**config.mk**
```make
export PLATFORM = asap7
export DESIGN_NAME = id_dual_issue_ctrl
export DESIGN_NICKNAME = d
export VERILOG_FILES = /design/src/rtl/id_dual_issue_ctrl_pkg.sv /design/src/rtl/id_loaduse_chk.sv /design/src/rtl/id_dual_issue_ctrl.sv
export SDC_FILE = /design/constraint.sdc
export NUM_CORES = 1
export LEC_CHECK = 0
export ABC_AREA = 1
export BUFFER_PORTS_ARGS = -buffer_cell BUFx2_ASAP7_75t_R
export CAP_MARGIN = 20
export CORE_ASPECT_RATIO = 0.75
export CORE_UTILIZATION = 50
export CORNER = BC
export CTS_CLUSTER_SIZE = 14
export DETAILED_ROUTE_END_ITERATION = 7
export PLACE_DENSITY_LB_ADDON = 0.3
export REMOVE_ABC_BUFFERS = 1
export SETUP_SLACK_MARGIN = 30.0
export SLEW_MARGIN = 20
export SYNTH_ARGS = -nofsm -noshare
export SYNTH_HDL_FRONTEND = slang
export SYNTH_SLANG_ARGS = --single-unit
```
**constraint.sdc**
```tcl
# times in ps, capacitances in fF
create_clock -name CLK -period 550 [get_ports CLK]
set_clock_uncertainty 10 [all_clocks]
set_input_delay 82.5 -clock CLK [delete_from_list [all_inputs] [get_ports CLK]]
set_output_delay 82.5 -clock CLK [all_outputs]
set_load 1 [all_outputs]
```
**src/rtl/id_dual_issue_ctrl_pkg.sv**
```systemverilog
// Shared definitions for the dual-pipe ID->EX issue scheduler:
// FSM state encoding, default register-address width and the zero-register id.
package id_dual_issue_ctrl_pkg;

    typedef enum logic {
        ST_PAIR  = 1'b0,
        ST_SPLIT = 1'b1
    } issue_state_e;

    localparam int REG_AW_DEF = 5;
    localparam int ZERO_REG   = 0;

endpackage

```
**src/rtl/id_loaduse_chk.sv**
```systemverilog
// Load-use hazard check of one ID instruction against both EX slots.
// Purely combinational; a load targeting x0 never creates a dependency.
module id_loaduse_chk
    import id_dual_issue_ctrl_pkg::*;
#(
    parameter int REG_AW = REG_AW_DEF
) (
    input  logic              i_id_valid,
    input  logic [REG_AW-1:0] i_rs1,
    input  logic [REG_AW-1:0] i_rs2,
    input  logic              i_ex1_valid,
    input  logic              i_ex1_load,
    input  logic [REG_AW-1:0] i_ex1_rd,
    input  logic              i_ex2_valid,
    input  logic              i_ex2_load,
    input  logic [REG_AW-1:0] i_ex2_rd,
    output logic              o_hazard
);

    logic [REG_AW-1:0] w_zero;
    logic              w_hit1;
    logic              w_hit2;

    assign w_zero = REG_AW'(ZERO_REG);

    assign w_hit1 = i_ex1_valid & i_ex1_load & (i_ex1_rd != w_zero) &
                    ((i_rs1 == i_ex1_rd) | (i_rs2 == i_ex1_rd));
    assign w_hit2 = i_ex2_valid & i_ex2_load & (i_ex2_rd != w_zero) &
                    ((i_rs1 == i_ex2_rd) | (i_rs2 == i_ex2_rd));

    assign o_hazard = i_id_valid & (w_hit1 | w_hit2);

endmodule

```
**src/rtl/id_dual_issue_ctrl.sv**
```systemverilog
// Dual-pipe ID->EX issue scheduler with in-order split issue (PAIR/SPLIT FSM).
// Optional performance counters are enabled with macro ID_ISSUE_PERF_EN.
module id_dual_issue_ctrl
    import id_dual_issue_ctrl_pkg::*;
#(
    parameter int REG_AW     = REG_AW_DEF,
    parameter int PERF_CNT_W = 16
) (
    input  logic              CLK,
    input  logic              RST,
    input  logic              id1_valid,
    input  logic              id2_valid,
    input  logic              id_order,
    input  logic [REG_AW-1:0] id1_rs1,
    input  logic [REG_AW-1:0] id1_rs2,
    input  logic [REG_AW-1:0] id1_rd,
    input  logic              id1_regwrite,
    input  logic              id1_memop,
    input  logic              id1_branch,
    input  logic [REG_AW-1:0] id2_rs1,
    input  logic [REG_AW-1:0] id2_rs2,
    input  logic [REG_AW-1:0] id2_rd,
    input  logic              id2_regwrite,
    input  logic              id2_memop,
    input  logic              id2_branch,
    input  logic              ex1_valid,
    input  logic              ex1_load,
    input  logic [REG_AW-1:0] ex1_rd,
    input  logic              ex2_valid,
    input  logic              ex2_load,
    input  logic [REG_AW-1:0] ex2_rd,
    input  logic              ex_flush,
    output logic              id1_act,
    output logic              id2_act,
    output logic              ex1_issue,
    output logic              ex2_issue,
    output logic              id_hold,
    output logic              split_q
`ifdef ID_ISSUE_PERF_EN
    ,
    output logic [PERF_CNT_W-1:0] perf_stall_cnt,
    output logic [PERF_CNT_W-1:0] perf_split_cnt
`endif
);

    issue_state_e      r_state;
    issue_state_e      w_nxt;
    logic [REG_AW-1:0] w_zero;
    logic              w_old2, w_both, w_any;
    logic              w_lu1, w_lu2, w_o_lu, w_y_lu;
    logic [REG_AW-1:0] w_o_rd, w_y_rd, w_y_rs1, w_y_rs2;
    logic              w_o_rw, w_y_rw, w_pair_hz;
    logic              w_iss_old, w_iss_yng, w_hold;

    assign w_zero = REG_AW'(ZERO_REG);

    // A lone valid instruction is always the older one, whatever id_order says.
    assign w_old2 = id2_valid & (~id1_valid | id_order);
    assign w_both = id1_valid & id2_valid;
    assign w_any  = id1_valid | id2_valid;

    id_loaduse_chk #(.REG_AW(REG_AW)) u_lu1 (
        .i_id_valid (id1_valid), .i_rs1(id1_rs1), .i_rs2(id1_rs2),
        .i_ex1_valid(ex1_valid), .i_ex1_load(ex1_load), .i_ex1_rd(ex1_rd),
        .i_ex2_valid(ex2_valid), .i_ex2_load(ex2_load), .i_ex2_rd(ex2_rd),
        .o_hazard   (w_lu1)
    );

    id_loaduse_chk #(.REG_AW(REG_AW)) u_lu2 (
        .i_id_valid (id2_valid), .i_rs1(id2_rs1), .i_rs2(id2_rs2),
        .i_ex1_valid(ex1_valid), .i_ex1_load(ex1_load), .i_ex1_rd(ex1_rd),
        .i_ex2_valid(ex2_valid), .i_ex2_load(ex2_load), .i_ex2_rd(ex2_rd),
        .o_hazard   (w_lu2)
    );

    assign w_o_lu  = w_old2 ? w_lu2        : w_lu1;
    assign w_y_lu  = w_old2 ? w_lu1        : w_lu2;
    assign w_o_rd  = w_old2 ? id2_rd       : id1_rd;
    assign w_o_rw  = w_old2 ? id2_regwrite : id1_regwrite;
    assign w_y_rd  = w_old2 ? id1_rd       : id2_rd;
    assign w_y_rw  = w_old2 ? id1_regwrite : id2_regwrite;
    assign w_y_rs1 = w_old2 ? id1_rs1      : id2_rs1;
    assign w_y_rs2 = w_old2 ? id1_rs2      : id2_rs2;

    assign w_pair_hz = (w_o_rw & (w_o_rd != w_zero) &
                        ((w_y_rs1 == w_o_rd) | (w_y_rs2 == w_o_rd))) |
                       (w_o_rw & w_y_rw & (w_o_rd == w_y_rd) & (w_o_rd != w_zero)) |
                       (id1_memop & id2_memop) |
                       (id1_branch & id2_branch);

    always_comb begin
        w_iss_old = 1'b0;
        w_iss_yng = 1'b0;
        w_hold    = 1'b0;
        w_nxt     = r_state;
        if (ex_flush) begin
            w_nxt = ST_PAIR;
        end else if (r_state == ST_PAIR) begin
            if (!w_any || w_o_lu) begin
                w_hold = w_any;
            end else begin
                w_iss_old = 1'b1;
                if (w_both) begin
                    if (!w_pair_hz && !w_y_lu) begin
                        w_iss_yng = 1'b1;
                    end else begin
                        w_hold = 1'b1;
                        w_nxt  = ST_SPLIT;
                    end
                end
            end
        end else begin
            // Older half already went down; only the younger remains in ID.
            if (w_both && w_y_lu) begin
                w_hold = 1'b1;
            end else begin
                w_iss_yng = w_both;
                w_nxt     = ST_PAIR;
            end
        end
    end

    assign id1_act   = ~RST;
    assign id2_act   = ~RST;
    assign ex1_issue = ~RST & ((w_iss_old & ~w_old2) | (w_iss_yng & w_old2));
    assign ex2_issue = ~RST & ((w_iss_old & w_old2) | (w_iss_yng & ~w_old2));
    assign id_hold   = ~RST & w_hold;
    assign split_q   = ~RST & (r_state == ST_SPLIT);

    always_ff @(posedge CLK or posedge RST) begin
        if (RST) begin
            r_state <= ST_PAIR;
        end else begin
            r_state <= w_nxt;
        end
    end

`ifdef ID_ISSUE_PERF_EN
    logic [PERF_CNT_W-1:0] r_stall_cnt;
    logic [PERF_CNT_W-1:0] r_split_cnt;

    always_ff @(posedge CLK or posedge RST) begin
        if (RST) begin
            r_stall_cnt <= '0;
            r_split_cnt <= '0;
        end else begin
            if (w_hold && !ex_flush && (r_stall_cnt != '1)) begin
                r_stall_cnt <= r_stall_cnt + 1'b1;
            end
            if ((r_state == ST_PAIR) && (w_nxt == ST_SPLIT) && (r_split_cnt != '1)) begin
                r_split_cnt <= r_split_cnt + 1'b1;
            end
        end
    end

    assign perf_stall_cnt = r_stall_cnt;
    assign perf_split_cnt = r_split_cnt;
`else
    logic [PERF_CNT_W-1:0] w_unused_perf;
    assign w_unused_perf = '0;
`endif

endmodule

```
# Word-level counts from Yosys, hierarchy flattened
# Index checks and enable logic that the tools add are counted.
[totals]
input_bits = 56
out_inout_bits = 6
regBits = 1
wordCells = 91
[classes]
bitwise_logic = 44
reduce_logical = 9
mux = 26
n_eq_ne = 11
[ops]
columns = ["cell", "count"]
rows = [
  ["$eq A5 B5 Y1", 11],
  ["$and A1 B1 Y1", 27],
  ["$mux W1", 22],
  ["$mux W5", 4],
  ["$reduce_bool A5 Y1", 3],
  ["$or A1 B1 Y1", 14],
  ["$logic_not A1 Y1", 3],
  ["$not A1 Y1", 3],
  ["$logic_and A1 B1 Y1", 2],
  ["$logic_or A1 B1 Y1", 1],
]

# Longest topological paths before layout
# Gate-level depths: netlist of the first run.
[logic_depth]
depth_word = 20
depth_mapped = 14
depth_no_buf = 12

# Cells and area by module
# Synthesis of the first run repeated with hierarchy kept, for this count alone.
[unflattened]
hier_cells = 230
hier_area_um2 = 25.880
[modules_own_cells]
columns = ["module", "area_per_inst_um2", "instances", "cells_per_inst"]
rows = [
  ["id_dual_issue_ctrl", 13.982, 1, 142],
  ["id_loaduse_chk", 5.949, 2, 44],
]

# Worst setup path before layout of the first run
# No wires, ideal clock.
[synth_path]
path_type = "input to output"
from = "in id1_valid"
to = "out ex1_issue"
arrival_time_ps = 264.2
slack_ps = 193.3
t_required_ps = 457.5
path_stages = 14
path_cell_list = "BUFx6f -> INVx5 -> OAI21x1 -> BUFx6f -> NAND2x2 -> NAND2x2 -> XOR2x2 -> NAND3x1 -> NOR2x1 -> OAI21x1 -> NAND2x1 -> OAI21x1 -> NAND2x1 -> AOI21x1"
[synth_via]
elab_chain_cells = 20
word_cells_on_any_way = 47
[synth_lines]
columns = ["element", "line", "rtl"]
rows = [
  ["start, declared", "id_dual_issue_ctrl.sv:11", "input logic id1_valid,"],
  ["$not A1 Y1", "id_dual_issue_ctrl.sv:58", "assign w_old2 = id2_valid & (~id1_valid | id_order);"],
  ["$or A1 B1 Y1", "id_dual_issue_ctrl.sv:58", ""],
  ["$and A1 B1 Y1", "id_dual_issue_ctrl.sv:58", ""],
  ["$mux W5 (tied with other cells)", "id_dual_issue_ctrl.sv:82", "assign w_y_rs1 = w_old2 ? id1_rs1 : id2_rs1;"],
  ["$eq A5 B5 Y1 (tied with other cells)", "id_dual_issue_ctrl.sv:86", "((w_y_rs1 == w_o_rd) | (w_y_rs2 == w_o_rd))) |"],
  ["$or A1 B1 Y1 (tied with other cells)", "id_dual_issue_ctrl.sv:86", ""],
  ["$and A1 B1 Y1 (on tied branches)", "id_dual_issue_ctrl.sv:85, id_dual_issue_ctrl.sv:87", ""],
  ["$or A1 B1 Y1", "id_dual_issue_ctrl.sv:86", ""],
  ["(+4 left out)", "n/a", ""],
  ["$mux W1", "id_dual_issue_ctrl.sv:104", "if (!w_pair_hz && !w_y_lu) begin"],
  ["$mux W1", "id_dual_issue_ctrl.sv:103", "if (w_both) begin"],
  ["$mux W1", "id_dual_issue_ctrl.sv:99", "if (!w_any || w_o_lu) begin"],
  ["$mux W1", "id_dual_issue_ctrl.sv:98", "end else if (r_state == ST_PAIR) begin"],
  ["$mux W1", "id_dual_issue_ctrl.sv:96", "if (ex_flush) begin"],
  ["$and A1 B1 Y1", "id_dual_issue_ctrl.sv:125", "assign ex1_issue = ~RST & ((w_iss_old & ~w_old2) | (w_iss_yng & w_old2));"],
  ["$or A1 B1 Y1 *", "id_dual_issue_ctrl.sv:125", ""],
  ["$and A1 B1 Y1 *", "id_dual_issue_ctrl.sv:125", ""],
  ["end, declared", "id_dual_issue_ctrl.sv:35", "output logic ex1_issue,"],
]
# Every way passes the cells marked *; elsewhere a longest branch is shown, timed or not.

# Worst setup path in the final report of the first run
# Ends and elaborated chain as after synthesis.

==> flow_summary_export.csv, run 1 <==
group,metric,value,unit
worst_hold_path,hold_start,"r_state",
die,io_pins,62,
setup_path,cpMostUsedCell,"NAND2x1",
layout,mostFrequentLayoutCell,"BUFx2",
timing,setup_ws,103,ps
timing,hold_viol,0,
timing,maxSlewViolCount,0,
route,viasPerCell,6.04,
place,hpwl,481,µm
die,rows,23,
layout,largest_reg_flops,1,
layout,multi_input_area,24.0,µm²
timing,holdWs,43.3,ps
synthesis,ys_ff_latch,1,
setup_path,critPathMaxStageDelay,64,ps
route,drc,0,
route,dr_total_vias,2035,
die,start_util,51.4,%
layout,fin_cells,337,
layout,n_fill_cell,336,
setup_path,r2r_end,"r_state",
layout,top_register,"r_state",
grt,grt_max_degree,21,
setup_path,cp-start-kind,"primary input",
setup_path,rr_worst_depth,3,
setup_path,endpoint_kind,"output port",
setup_path,cp_data_required_time,458,ps
worst_hold_path,min_to,"r_state",
setup_path,path_cells,"BUFx2 -> INVx5 -> OAI21x1 -> BUFx3 -> NAND2x1 -> NAND2x1 -> XOR2x2 -> NAND3x1 -> NOR2x1 -> OAI21x1 -> NAND2x1 -> OAI21x1 -> NAND2x1 -> AOI21x1 -> BUFx2",
synthesis,netlist_area,26.9,µm²
synthesis,synth.area.top_cells,"XOR2x2 26%, NAND2x1 12%, NOR2x1 9.4%, AOI21x1 8.2%, NAND3x1 6.6%",
cts,cts-resized-gates,0,
grt,grt_overflow_total,0,
synthesis,synth_top_area_share,26.2,%
power,p_per_area,2890,mW/mm²
setup_path,critPathTopFamily,"compound AO/OA/AOI/OAI gates",
worst_hold_path,worstHoldPathCells,1,
route,first_iter_violations,32,
timing,rsz0062_at_grt,"false",
layout,seq_area,0.379,µm²
run,max-cap-violations,0,
timing,fin_crit_sh,81.3,%
route,routed_wl,512,µm
setup_path,worst-path-buf-inv,4,
setup_path,crit_arrival,355,ps
setup_path,timing.rr.start,"r_state",
route,drt-wirelength-per-cell,1.52,µm
place,dp_cells,337,
synthesis,synth.distinct_cells,26,
layout,drive_gt1_share,47.4,%
setup_path,slowest_stage,"OAI21x1",
setup_path,timing.reg2reg.setup_slack,427,ps
synthesis,postSynthAreaPerCell,0.112,µm²
cts,cts.clk_slew.worst_paths,0.3,ps
timing,period_minus_slack,447,ps
cts,cts_hold_buf,0,
place,place_ws,103,ps
cts,postCtsSetupBuffers,0,
setup_path,critPathMaxFanout,20,
setup_path,critPathKind,"primary input to output port",
grt,grt_pass1_wl,837,µm
place,port_buffers,61,
worst_hold_path,hold_path.class,"flip-flop to flip-flop",
layout,top_regs,"r_state x1",
die,die_y,8.35,µm
synthesis,synthCells,241,
layout,syn_to_final_growth,17.6,%
timing,max_slew.worst_pin.slew,156,ps
layout,diodes,0,
synthesis,synth_seq_area_share,1.41,%
die,die_w,10.5,µm
cts,clock_latency,0.09,ps
power,p_leak,0.0220,µW
grt,track_usage,7.24,%
run_status,outcome,"finished, final reports clean",
layout,layout_common_cells,"61 x BUFx2, 44 x XOR2x2, 38 x NAND2x1",
die,dieArea,87.4,µm²
timing,finalSetupTns,0,ps
die,core-area,52.3,µm²
timing,maxSlewHeadroom,51.2,%
timing,fmax,2.24,GHz
grt,grt_pass1_vias,1984,
synthesis,synth_largest_area_cell,"XOR2x2",
route,dr.pass1.iters,2,
power,ir_drop,0.820,mV
route,ant_nets,0,
layout,finalNetCount,349,
synthesis,yosysWarnings,1,
place,gp_congestion,0.549,
timing,setup_viol,0,
## area by class of cell
| type | count | area share (%) |
|---|---|---|
| Multi-Input combinational cell | 200 | 75.8 |
| Timing Repair Buffer | 63 | 14.8 |
| Tap cell | 46 | 4.24 |
| Inverter | 26 | 3.83 |
| Sequential cell | 1 | 1.20 |
| Tie cell | 1 | 0.138 |
## worst register-to-register path: stages (launching register included)
cell	delay (ps)
DFFASRHQNx1	55
AO21x2	23
NAND2x1	10
AOI21x1	10
## report_power, final
| group | leakage, µW | switching (µW) | internal (µW) |
|---|---|---|---|
| Clock | 0 | 0 | 0 |
| Sequential | 0.000104 | 0.467 | 2.06 |
| Combinational | 0.0219 | 43.5 | 45.3 |
| Total | 0.0220 | 43.9 | 47.4 |
## per-layer routing
metal	GRT usage [%]	routed length (µm)
M6	0	0
M2	18.1	227
M7	0	0
M4	1.84	43
M3	13.3	210
M5	1.95	31
## logic make-up (layout without fill, tap and decap cells)
family / after synthesis / in the layout / synth area share [%]
flops: 1 / 1 / 1.41
xor+xnor: 54 / 54 / 32.2
simple gates: 104 / 104 / 39.1
buf+inv: 39 / 89 / 9.32
compound gates: 42 / 42 / 17.8
other cells: 1 / 1 / 0.163
## synthesized netlist by cell type
cell type / n
AND2x2: 5
AND2x4: 1
AND3x1: 7
AO21x1: 3
AO21x2: 3
AOI21x1: 19
AOI22x1: 1
BUFx10: 1
BUFx2: 9
BUFx6f: 3
DFFASRHQNx1: 1
INVx1: 24
INVx2: 1
INVx5: 1
NAND2x1: 38
NAND2x2: 6
NAND3x1: 11
NOR2x1: 29
NOR3x1: 3
OA21x2: 1
OAI21x1: 15
OR2x2: 3
OR3x1: 1
TIEHIx1: 1
XNOR2x2: 10
XOR2x2: 44
## stage by stage
stage | power (µW) | cell area (µm²) | utilization, %
finish | 91.3 | 31.6 | 60.5
global route | 94.8 | 31.6 | 60.5
CTS | 91.6 | 31.6 | 60.5
detailed placement | 91.5 | 31.6 | 60.5
global placement | 90.6 | 31.5 | 60.2
floorplan | 69.4 | 25.6 | -
## worst max path at each step
stage                          from  slack (ps)  depth (start not counted)   endpoint
after floorplan           id1_valid         159                         12  ex1_issue
after global placement    id1_valid         105                         15  ex1_issue
after detailed placement  id1_valid         103                         15  ex1_issue
after CTS                 id1_valid         102                         15  ex1_issue
after global routing      id1_valid          91                         15  ex1_issue
final                     id1_valid         103                         15  ex1_issue
No activity file was read; power rests on OpenSTA's default activity.
==> run 2: changes to the inputs <==
--- a/config.mk
+++ b/config.mk
@@ -5,11 +5,11 @@
 export SDC_FILE = /design/constraint.sdc
 export NUM_CORES = 1
 export LEC_CHECK = 0
-export ABC_AREA = 1
+export ABC_AREA = 0
 export BUFFER_PORTS_ARGS = -buffer_cell BUFx2_ASAP7_75t_R
 export CAP_MARGIN = 20
 export CORE_ASPECT_RATIO = 0.75
-export CORE_UTILIZATION = 50
+export CORE_UTILIZATION = 47
 export CORNER = BC
 export CTS_CLUSTER_SIZE = 14
 export DETAILED_ROUTE_END_ITERATION = 7
==> constraint.sdc (replaced) <==
# times in ps, capacitances in fF
create_clock -name CLK -period 398 [get_ports CLK]
set_clock_uncertainty 10 [all_clocks]
set_input_delay 59.7 -clock CLK [delete_from_list [all_inputs] [get_ports CLK]]
set_output_delay 59.7 -clock CLK [all_outputs]
set_load 1 [all_outputs]
==> run 2 against run 1 <==
Net effect:
- wire length increased by 4.9%
- via count fell by 7.2%
- synthesized area is 16% lower
- sequential share of layout area grew 0.16 points
- total power up 12%
- combinational power grew 11%
- critical path depth is 6 lower
- worst setup slack lost 32 ps
- synthesized cell count is 31% lower
- die area down 8.3%
- largest power group unchanged
==> flow_summary_export.csv, run 2 <==
group,metric,value,unit
power,ir_drop,0.874,mV
timing,max_slew.worst_pin.slew,82.6,ps
place,gp_congestion,0.530,
cts,cts_hold_buf,0,
power,p_seq_share,2.9,%
setup_path,path_cells,"BUFx2 -> INVx2 -> OAI21x1 -> AO21x1 -> NAND3x1 -> AOI21x1 -> OA211x2 -> AO21x2 -> BUFx2",
timing,rsz0062_at_grt,"false",
layout,fin_cells,265,
power,pwr-share-clk,0,%
cts,clock_latency,0.06,ps
setup_path,cp_data_required_time,328,ps
layout,top_register,"r_state",
die,die_w,10.0,µm
timing,hold_viol,0,
die,io_pins,62,
layout,largest_reg_flops,1,
layout,mostFrequentLayoutCell,"BUFx2",
timing,fmax,3.06,GHz
setup_path,cp-start-kind,"primary input",
grt,grt_pass1_wl,878,µm
route,dr.pass1.iters,4,
layout,syn_to_final_growth,23.7,%
route,wl_m2,206,µm
power,switching_share,39.4,%
run,max-cap-violations,0,
timing,maxSlewViolCount,0,
synthesis,synth_top_area_share,36.9,%
synthesis,ys_ff_latch,1,
synthesis,synth.area.top_cells,"XNOR2x2 37%, AND5x2 10%, XOR2x2 8.5%, OA211x2 4.6%, AO21x1 4.3%",
power,power.switching,40.2,µW
layout,layout_common_cells,"61 x BUFx2, 52 x XNOR2x2, 12 x XOR2x2",
power,p_comb_share,97.1,%
die,core-area,45.0,µm²
layout,top_regs,"r_state x1",
synthesis,synth_seq_area_share,1.68,%
route,ant_nets,0,
timing,maxSlewHeadroom,74.2,%
synthesis,synth_commonest_cells,"52 x XNOR2x2, 12 x XOR2x2, 11 x AO21x1, 10 x AND2x2, 9 x OA211x2",
synthesis,synthArstFlopShare,100,%
place,dp_cells,265,
synthesis,synth_largest_area_cell,"XNOR2x2",
setup_path,critPathMaxStageDelay,33,ps
setup_path,cpMostUsedCell,"BUFx2",
place,port_buffers,61,
timing,finalSetupTns,0,ps
grt,grt_max_degree,17,
synthesis,yosysMostFrequentCell,"XNOR2x2",
grt,grt_overflow_total,0,
setup_path,crit_arrival,257,ps
cts,cts-resized-gates,0,
power,internal_power,61.8,µW
die,start_util,50.3,%
route,m4_length,59,µm
run_status,outcome,"finished, final reports clean",
layout,drive_gt1_share,73.1,%
setup_path,critPathMaxFanout,16,
route,route.m3.wl,239,µm
place,hpwl,469,µm
synthesis,synthCells,166,
power,p_leak,0.0199,µW
die,dieArea,80.2,µm²
synthesis,synth.distinct_cells,33,
synthesis,netlist_area,22.6,µm²
cts,cts.clk_slew.worst_paths,0.2,ps
route,first_iter_violations,9,
grt,grt_pass1_vias,1886,
route,routed_wl,537,µm
route,drt-wirelength-per-cell,2.03,µm
grt,track_usage,8.30,%
worst_hold_path,hold_path.class,"flip-flop to flip-flop",
route,viasPerCell,7.12,
synthesis,synthFlopType,"DFFASRHQNx1",
synthesis,postSynthAreaPerCell,0.136,µm²
timing,period_minus_slack,327,ps
cts,postCtsSetupBuffers,0,
timing,setup_viol,0,
setup_path,critPathKind,"primary input to output port",
die,die_y,8.01,µm
route,dr_total_vias,1888,
die,rows,21,
synthesis,yosysWarnings,1,
route,drc,0,
power,p_per_area,3640,mW/mm²
layout,finalNetCount,281,
setup_path,slowest_stage,"OAI21x1",
timing,fin_crit_sh,82.1,%
setup_path,endpoint_kind,"output port",
layout,diodes,0,
==> run 2: cells by family (layout without fill, tap and decap cells) <==
| family | after synthesis | after routing | share of synthesized area, % |
|---|---|---|---|
| simple gates | 49 | 49 | 27.5 |
| compound gates | 41 | 41 | 22.1 |
| other cells | 1 | 1 | 0.193 |
| buf+inv | 9 | 66 | 2.38 |
| xor+xnor | 65 | 65 | 46.1 |
| flops | 1 | 1 | 1.68 |
==> run 2: final cells by class <==
type / instances / area, µm²
repair buffers: 61 / 4.45
multi-input cells: 155 / 21.7
fillers: 258 / 17.0
well taps: 42 / 1.22
flip-flops and latches: 1 / 0.379
inverters: 5 / 0.233
tie cells: 1 / 0.0437
==> run 2: power by group through the flow <==
stage | clock network, µW | logic (µW) | registers, µW
5_1_grt | 0 | 102 | 2.99
3_5_place_dp | 0 | 98.8 | 2.97
6_report | 0 | 99.0 | 2.97
4_1_cts | 0 | 99.0 | 2.97
3_3_place_gp | 0 | 98.5 | 2.97
2_1_floorplan | 0 | 68.7 | 2.92
==> run 2: worst max-delay path, delay by kind of cell <==
kind                   cells  cell delay (ps)
and+or+nand+nor            1               18
buffers and inverters      3               49
AOI/OAI and AO/OA          5              124
==> run 2: per-layer routing <==
layer | vias up | global-route usage (%) | part of all wire (%)
M1 | 724 | - | -
M3 | 133 | 15.8 | 45
M6 | 0 | 0 | 0
M5 | 0 | 2.45 | 5.8
M7 | - | 0 | 0
M2 | 996 | 19.5 | 38
M4 | 35 | 2.54 | 11
==> run 2: worst paths after layout <==
path	startpoint	end	slack, ps	cells after the start
setup / recovery	id1_valid	ex2_issue	71	9
hold / removal	r_state	r_state	60	2
setup reg to reg	r_state	r_state	262	3
hold reg to reg	r_state	r_state	60	2
max in group asynchronous	RST	r_state	309	2
min in group asynchronous	RST	r_state	61	2
==> run 2: metrics by stage <==
stage                     setup slack, ps  instance area [µm²]  utilization [%]  hold slack (ps)  total power, µW
final                                71.3                 28.0             62.2             60.3              102
after global routing                 65.1                 28.0             62.2             61.6              105
after CTS                            75.1                 28.0             62.2             60.6              102
after detailed placement             75.5                 28.0             62.2             60.7              102
after global placement               74.0                 28.0             62.2             60.0              101
after floorplan                       121                 22.3                -             47.3             71.6
==> run 3: changes to the inputs <==
--- a/config.mk
+++ b/config.mk
@@ -9,7 +9,7 @@
 export BUFFER_PORTS_ARGS = -buffer_cell BUFx2_ASAP7_75t_R
 export CAP_MARGIN = 20
 export CORE_ASPECT_RATIO = 0.75
-export CORE_UTILIZATION = 47
+export CORE_UTILIZATION = 50
 export CORNER = BC
 export CTS_CLUSTER_SIZE = 14
 export DETAILED_ROUTE_END_ITERATION = 7
==> constraint.sdc (replaced) <==
# times in ps, capacitances in fF
create_clock -name CLK -period 302 [get_ports CLK]
set_clock_uncertainty 10 [all_clocks]
set_input_delay 45.3 -clock CLK [delete_from_list [all_inputs] [get_ports CLK]]
set_output_delay 45.3 -clock CLK [all_outputs]
set_load 1 [all_outputs]
==> run 3 against run 2 <==
Net effect:
- wire length up 3.5%
- sequential power up 32%
- register-to-register slack worse by 97 ps
- critical path depth unchanged
- combinational power up 45%
- die area down 4.7%
- sequential cell count unchanged
- via count up 1.6%
- cell count up 1.9%
- critical path type unchanged
- largest power group unchanged
==> flow_summary_export.csv, run 3 (synthesis gave the netlist of run 2 again) <==
group,metric,value,unit
run_status,outcome,"finished, final reports clean",
setup_path,rr_worst_depth,3,
layout,multi_input_area,21.7,µm²
setup_path,path_cells,"BUFx4f -> XNOR2x2 -> AND5x2 -> OAI21x1 -> AO21x1 -> OA211x2 -> OA211x2 -> AO21x2 -> BUFx3",
route,routed_wl,556,µm
route,viasPerCell,7.10,
timing,fmax,3.58,GHz
timing,hold_viol,0,
setup_path,crit_cells,9,
cts,cts_hold_buf,0,
layout,largest_reg_flops,1,
setup_path,crit_arrival,224,ps
setup_path,critPathMaxFanout,3,
layout,top_register,"r_state",
layout,fin_cells,270,
die,dieArea,76.4,µm²
setup_path,critPathTopFamily,"compound AO/OA/AOI/OAI gates",
setup_path,worst-path-buf-inv,2,
timing,maxSlewViolCount,0,
layout,syn_to_final_growth,34.9,%
route,ant_nets,0,
setup_path,critPathKind,"primary input to output port",
timing,rsz0062_at_grt,"true",
route,dr.pass1.iters,2,
route,route.m3.wl,246,µm
place,dp_cells,268,
layout,layout_common_cells,"52 x XNOR2x2, 29 x BUFx2, 13 x BUFx6f",
grt,grt_pass1_vias,1874,
place,hpwl,454,µm
setup_path,slowest_stage,"AND5x2",
layout,finalNetCount,286,
die,start_util,51.7,%
die,die_y,7.83,µm
route,first_iter_violations,23,
grt,track_usage,8.84,%
setup_path,endpoint_kind,"output port",
timing,finalSetupTns,0,ps
layout,mostFrequentLayoutCell,"XNOR2x2",
layout,diodes,0,
run,max-cap-violations,0,
power,p_leak,0.0227,µW
layout,drive_gt1_share,73.7,%
setup_path,cpMostUsedCell,"OA211x2",
layout,n_fill_cell,214,
setup_path,cp_data_required_time,247,ps
power,p_per_area,4840,mW/mm²
cts,cts.clk_slew.worst_paths,0.2,ps
layout,top_regs,"r_state x1",
power,power.total,148,µW
route,dr_total_vias,1918,
grt,grt_pass1_wl,881,µm
route,drc,0,
timing,fin_crit_sh,92.5,%
timing,maxSlewHeadroom,86.5,%
grt,grt_overflow_total,0,
setup_path,worstSetupStartpoint,"id2_rs1[1]",
cts,clock_latency,0.05,ps
route,m4_length,59,µm
place,gp_congestion,0.536,
grt,grt_max_degree,13,
setup_path,cp-start-kind,"primary input",
layout,seq_area,0.379,µm²
timing,setup_viol,0,
die,rows,21,
route,wl_m2,217,µm
place,port_buffers,61,
die,io_pins,62,
die,die_w,9.77,µm
power,ir_drop,1.21,mV
route,drt-wirelength-per-cell,2.06,µm
timing,max_slew.worst_pin.slew,43.1,ps
setup_path,critPathMaxStageDelay,29,ps
place,placed_cell_area,28.3,µm²
timing,period_minus_slack,279,ps
setup_path,timing.rr.start,"r_state",
layout,final_area,30.5,µm²
die,core-area,43.8,µm²
worst_hold_path,hold_path.class,"primary input to asynchronous set/reset pin",
## run 3: cell types whose count changed in the layout (fill, tap and decap cells not counted)
cell     before  now
BUFx12f       0    3
BUFx4f        0   10
BUFx3         0   11
AND2x4        0    1
BUFx6f        0   13
AND2x2       10    9
BUFx2        61   29
## run 3: power breakdown
group          internal, µW  switching (µW)
clock network             0               0
logic                  90.4            53.4
registers              3.42           0.504
## run 3: final timing paths
path | endpoint | slack (ps)
max | ex2_issue | 23
min | r_state | 47
min reg2reg | r_state | 60
min in group CLK | r_state | 60
max in group asynchronous | r_state | 227
max reg2reg | r_state | 165
## run 3: metal layers
metal  GRT usage, %  vias to the layer above  part of all wire, %
M4             2.09                       40                   11
M7                0                        -                    0
M6                0                        0                    0
M1                -                      734                    -
M2             21.1                     1005                   39
M3             17.4                      139                   44
M5             2.23                        0                  5.8
## run 3: through the flow
stage	worst slack, ps	hold slack [ps]	util, %
floorplan	53.9	32.9	-
global route	18.9	46.6	69.7
finish	22.6	46.7	69.7
detailed placement	11.8	46.8	64.5
CTS	23.5	46.8	69.7
global placement	12.1	46.9	64.5
## run 3: what timing repair did
action                                  4_1_cts  5_1_grt
endpoints found under the setup margin        3        2
pin swaps                                    38        0
setup buffers                                 2        0
gates resized for setup                      76        0
hold endpoints to repair                      0        0
## run 3: cell type report
cell class | instances | area share, %
Sequential cell | 1 | 1.24
Multi-Input combinational cell | 155 | 71.2
Timing Repair Buffer | 66 | 22.7
Inverter | 5 | 0.764
Tap cell | 42 | 4.01
Tie cell | 1 | 0.143
## run 3: worst reg2reg max path, delay by kind of cell, from the launching register on
kind,cells,stage delay (ps)
buf+inv,1,28
compound gates,2,31
flops,1,53
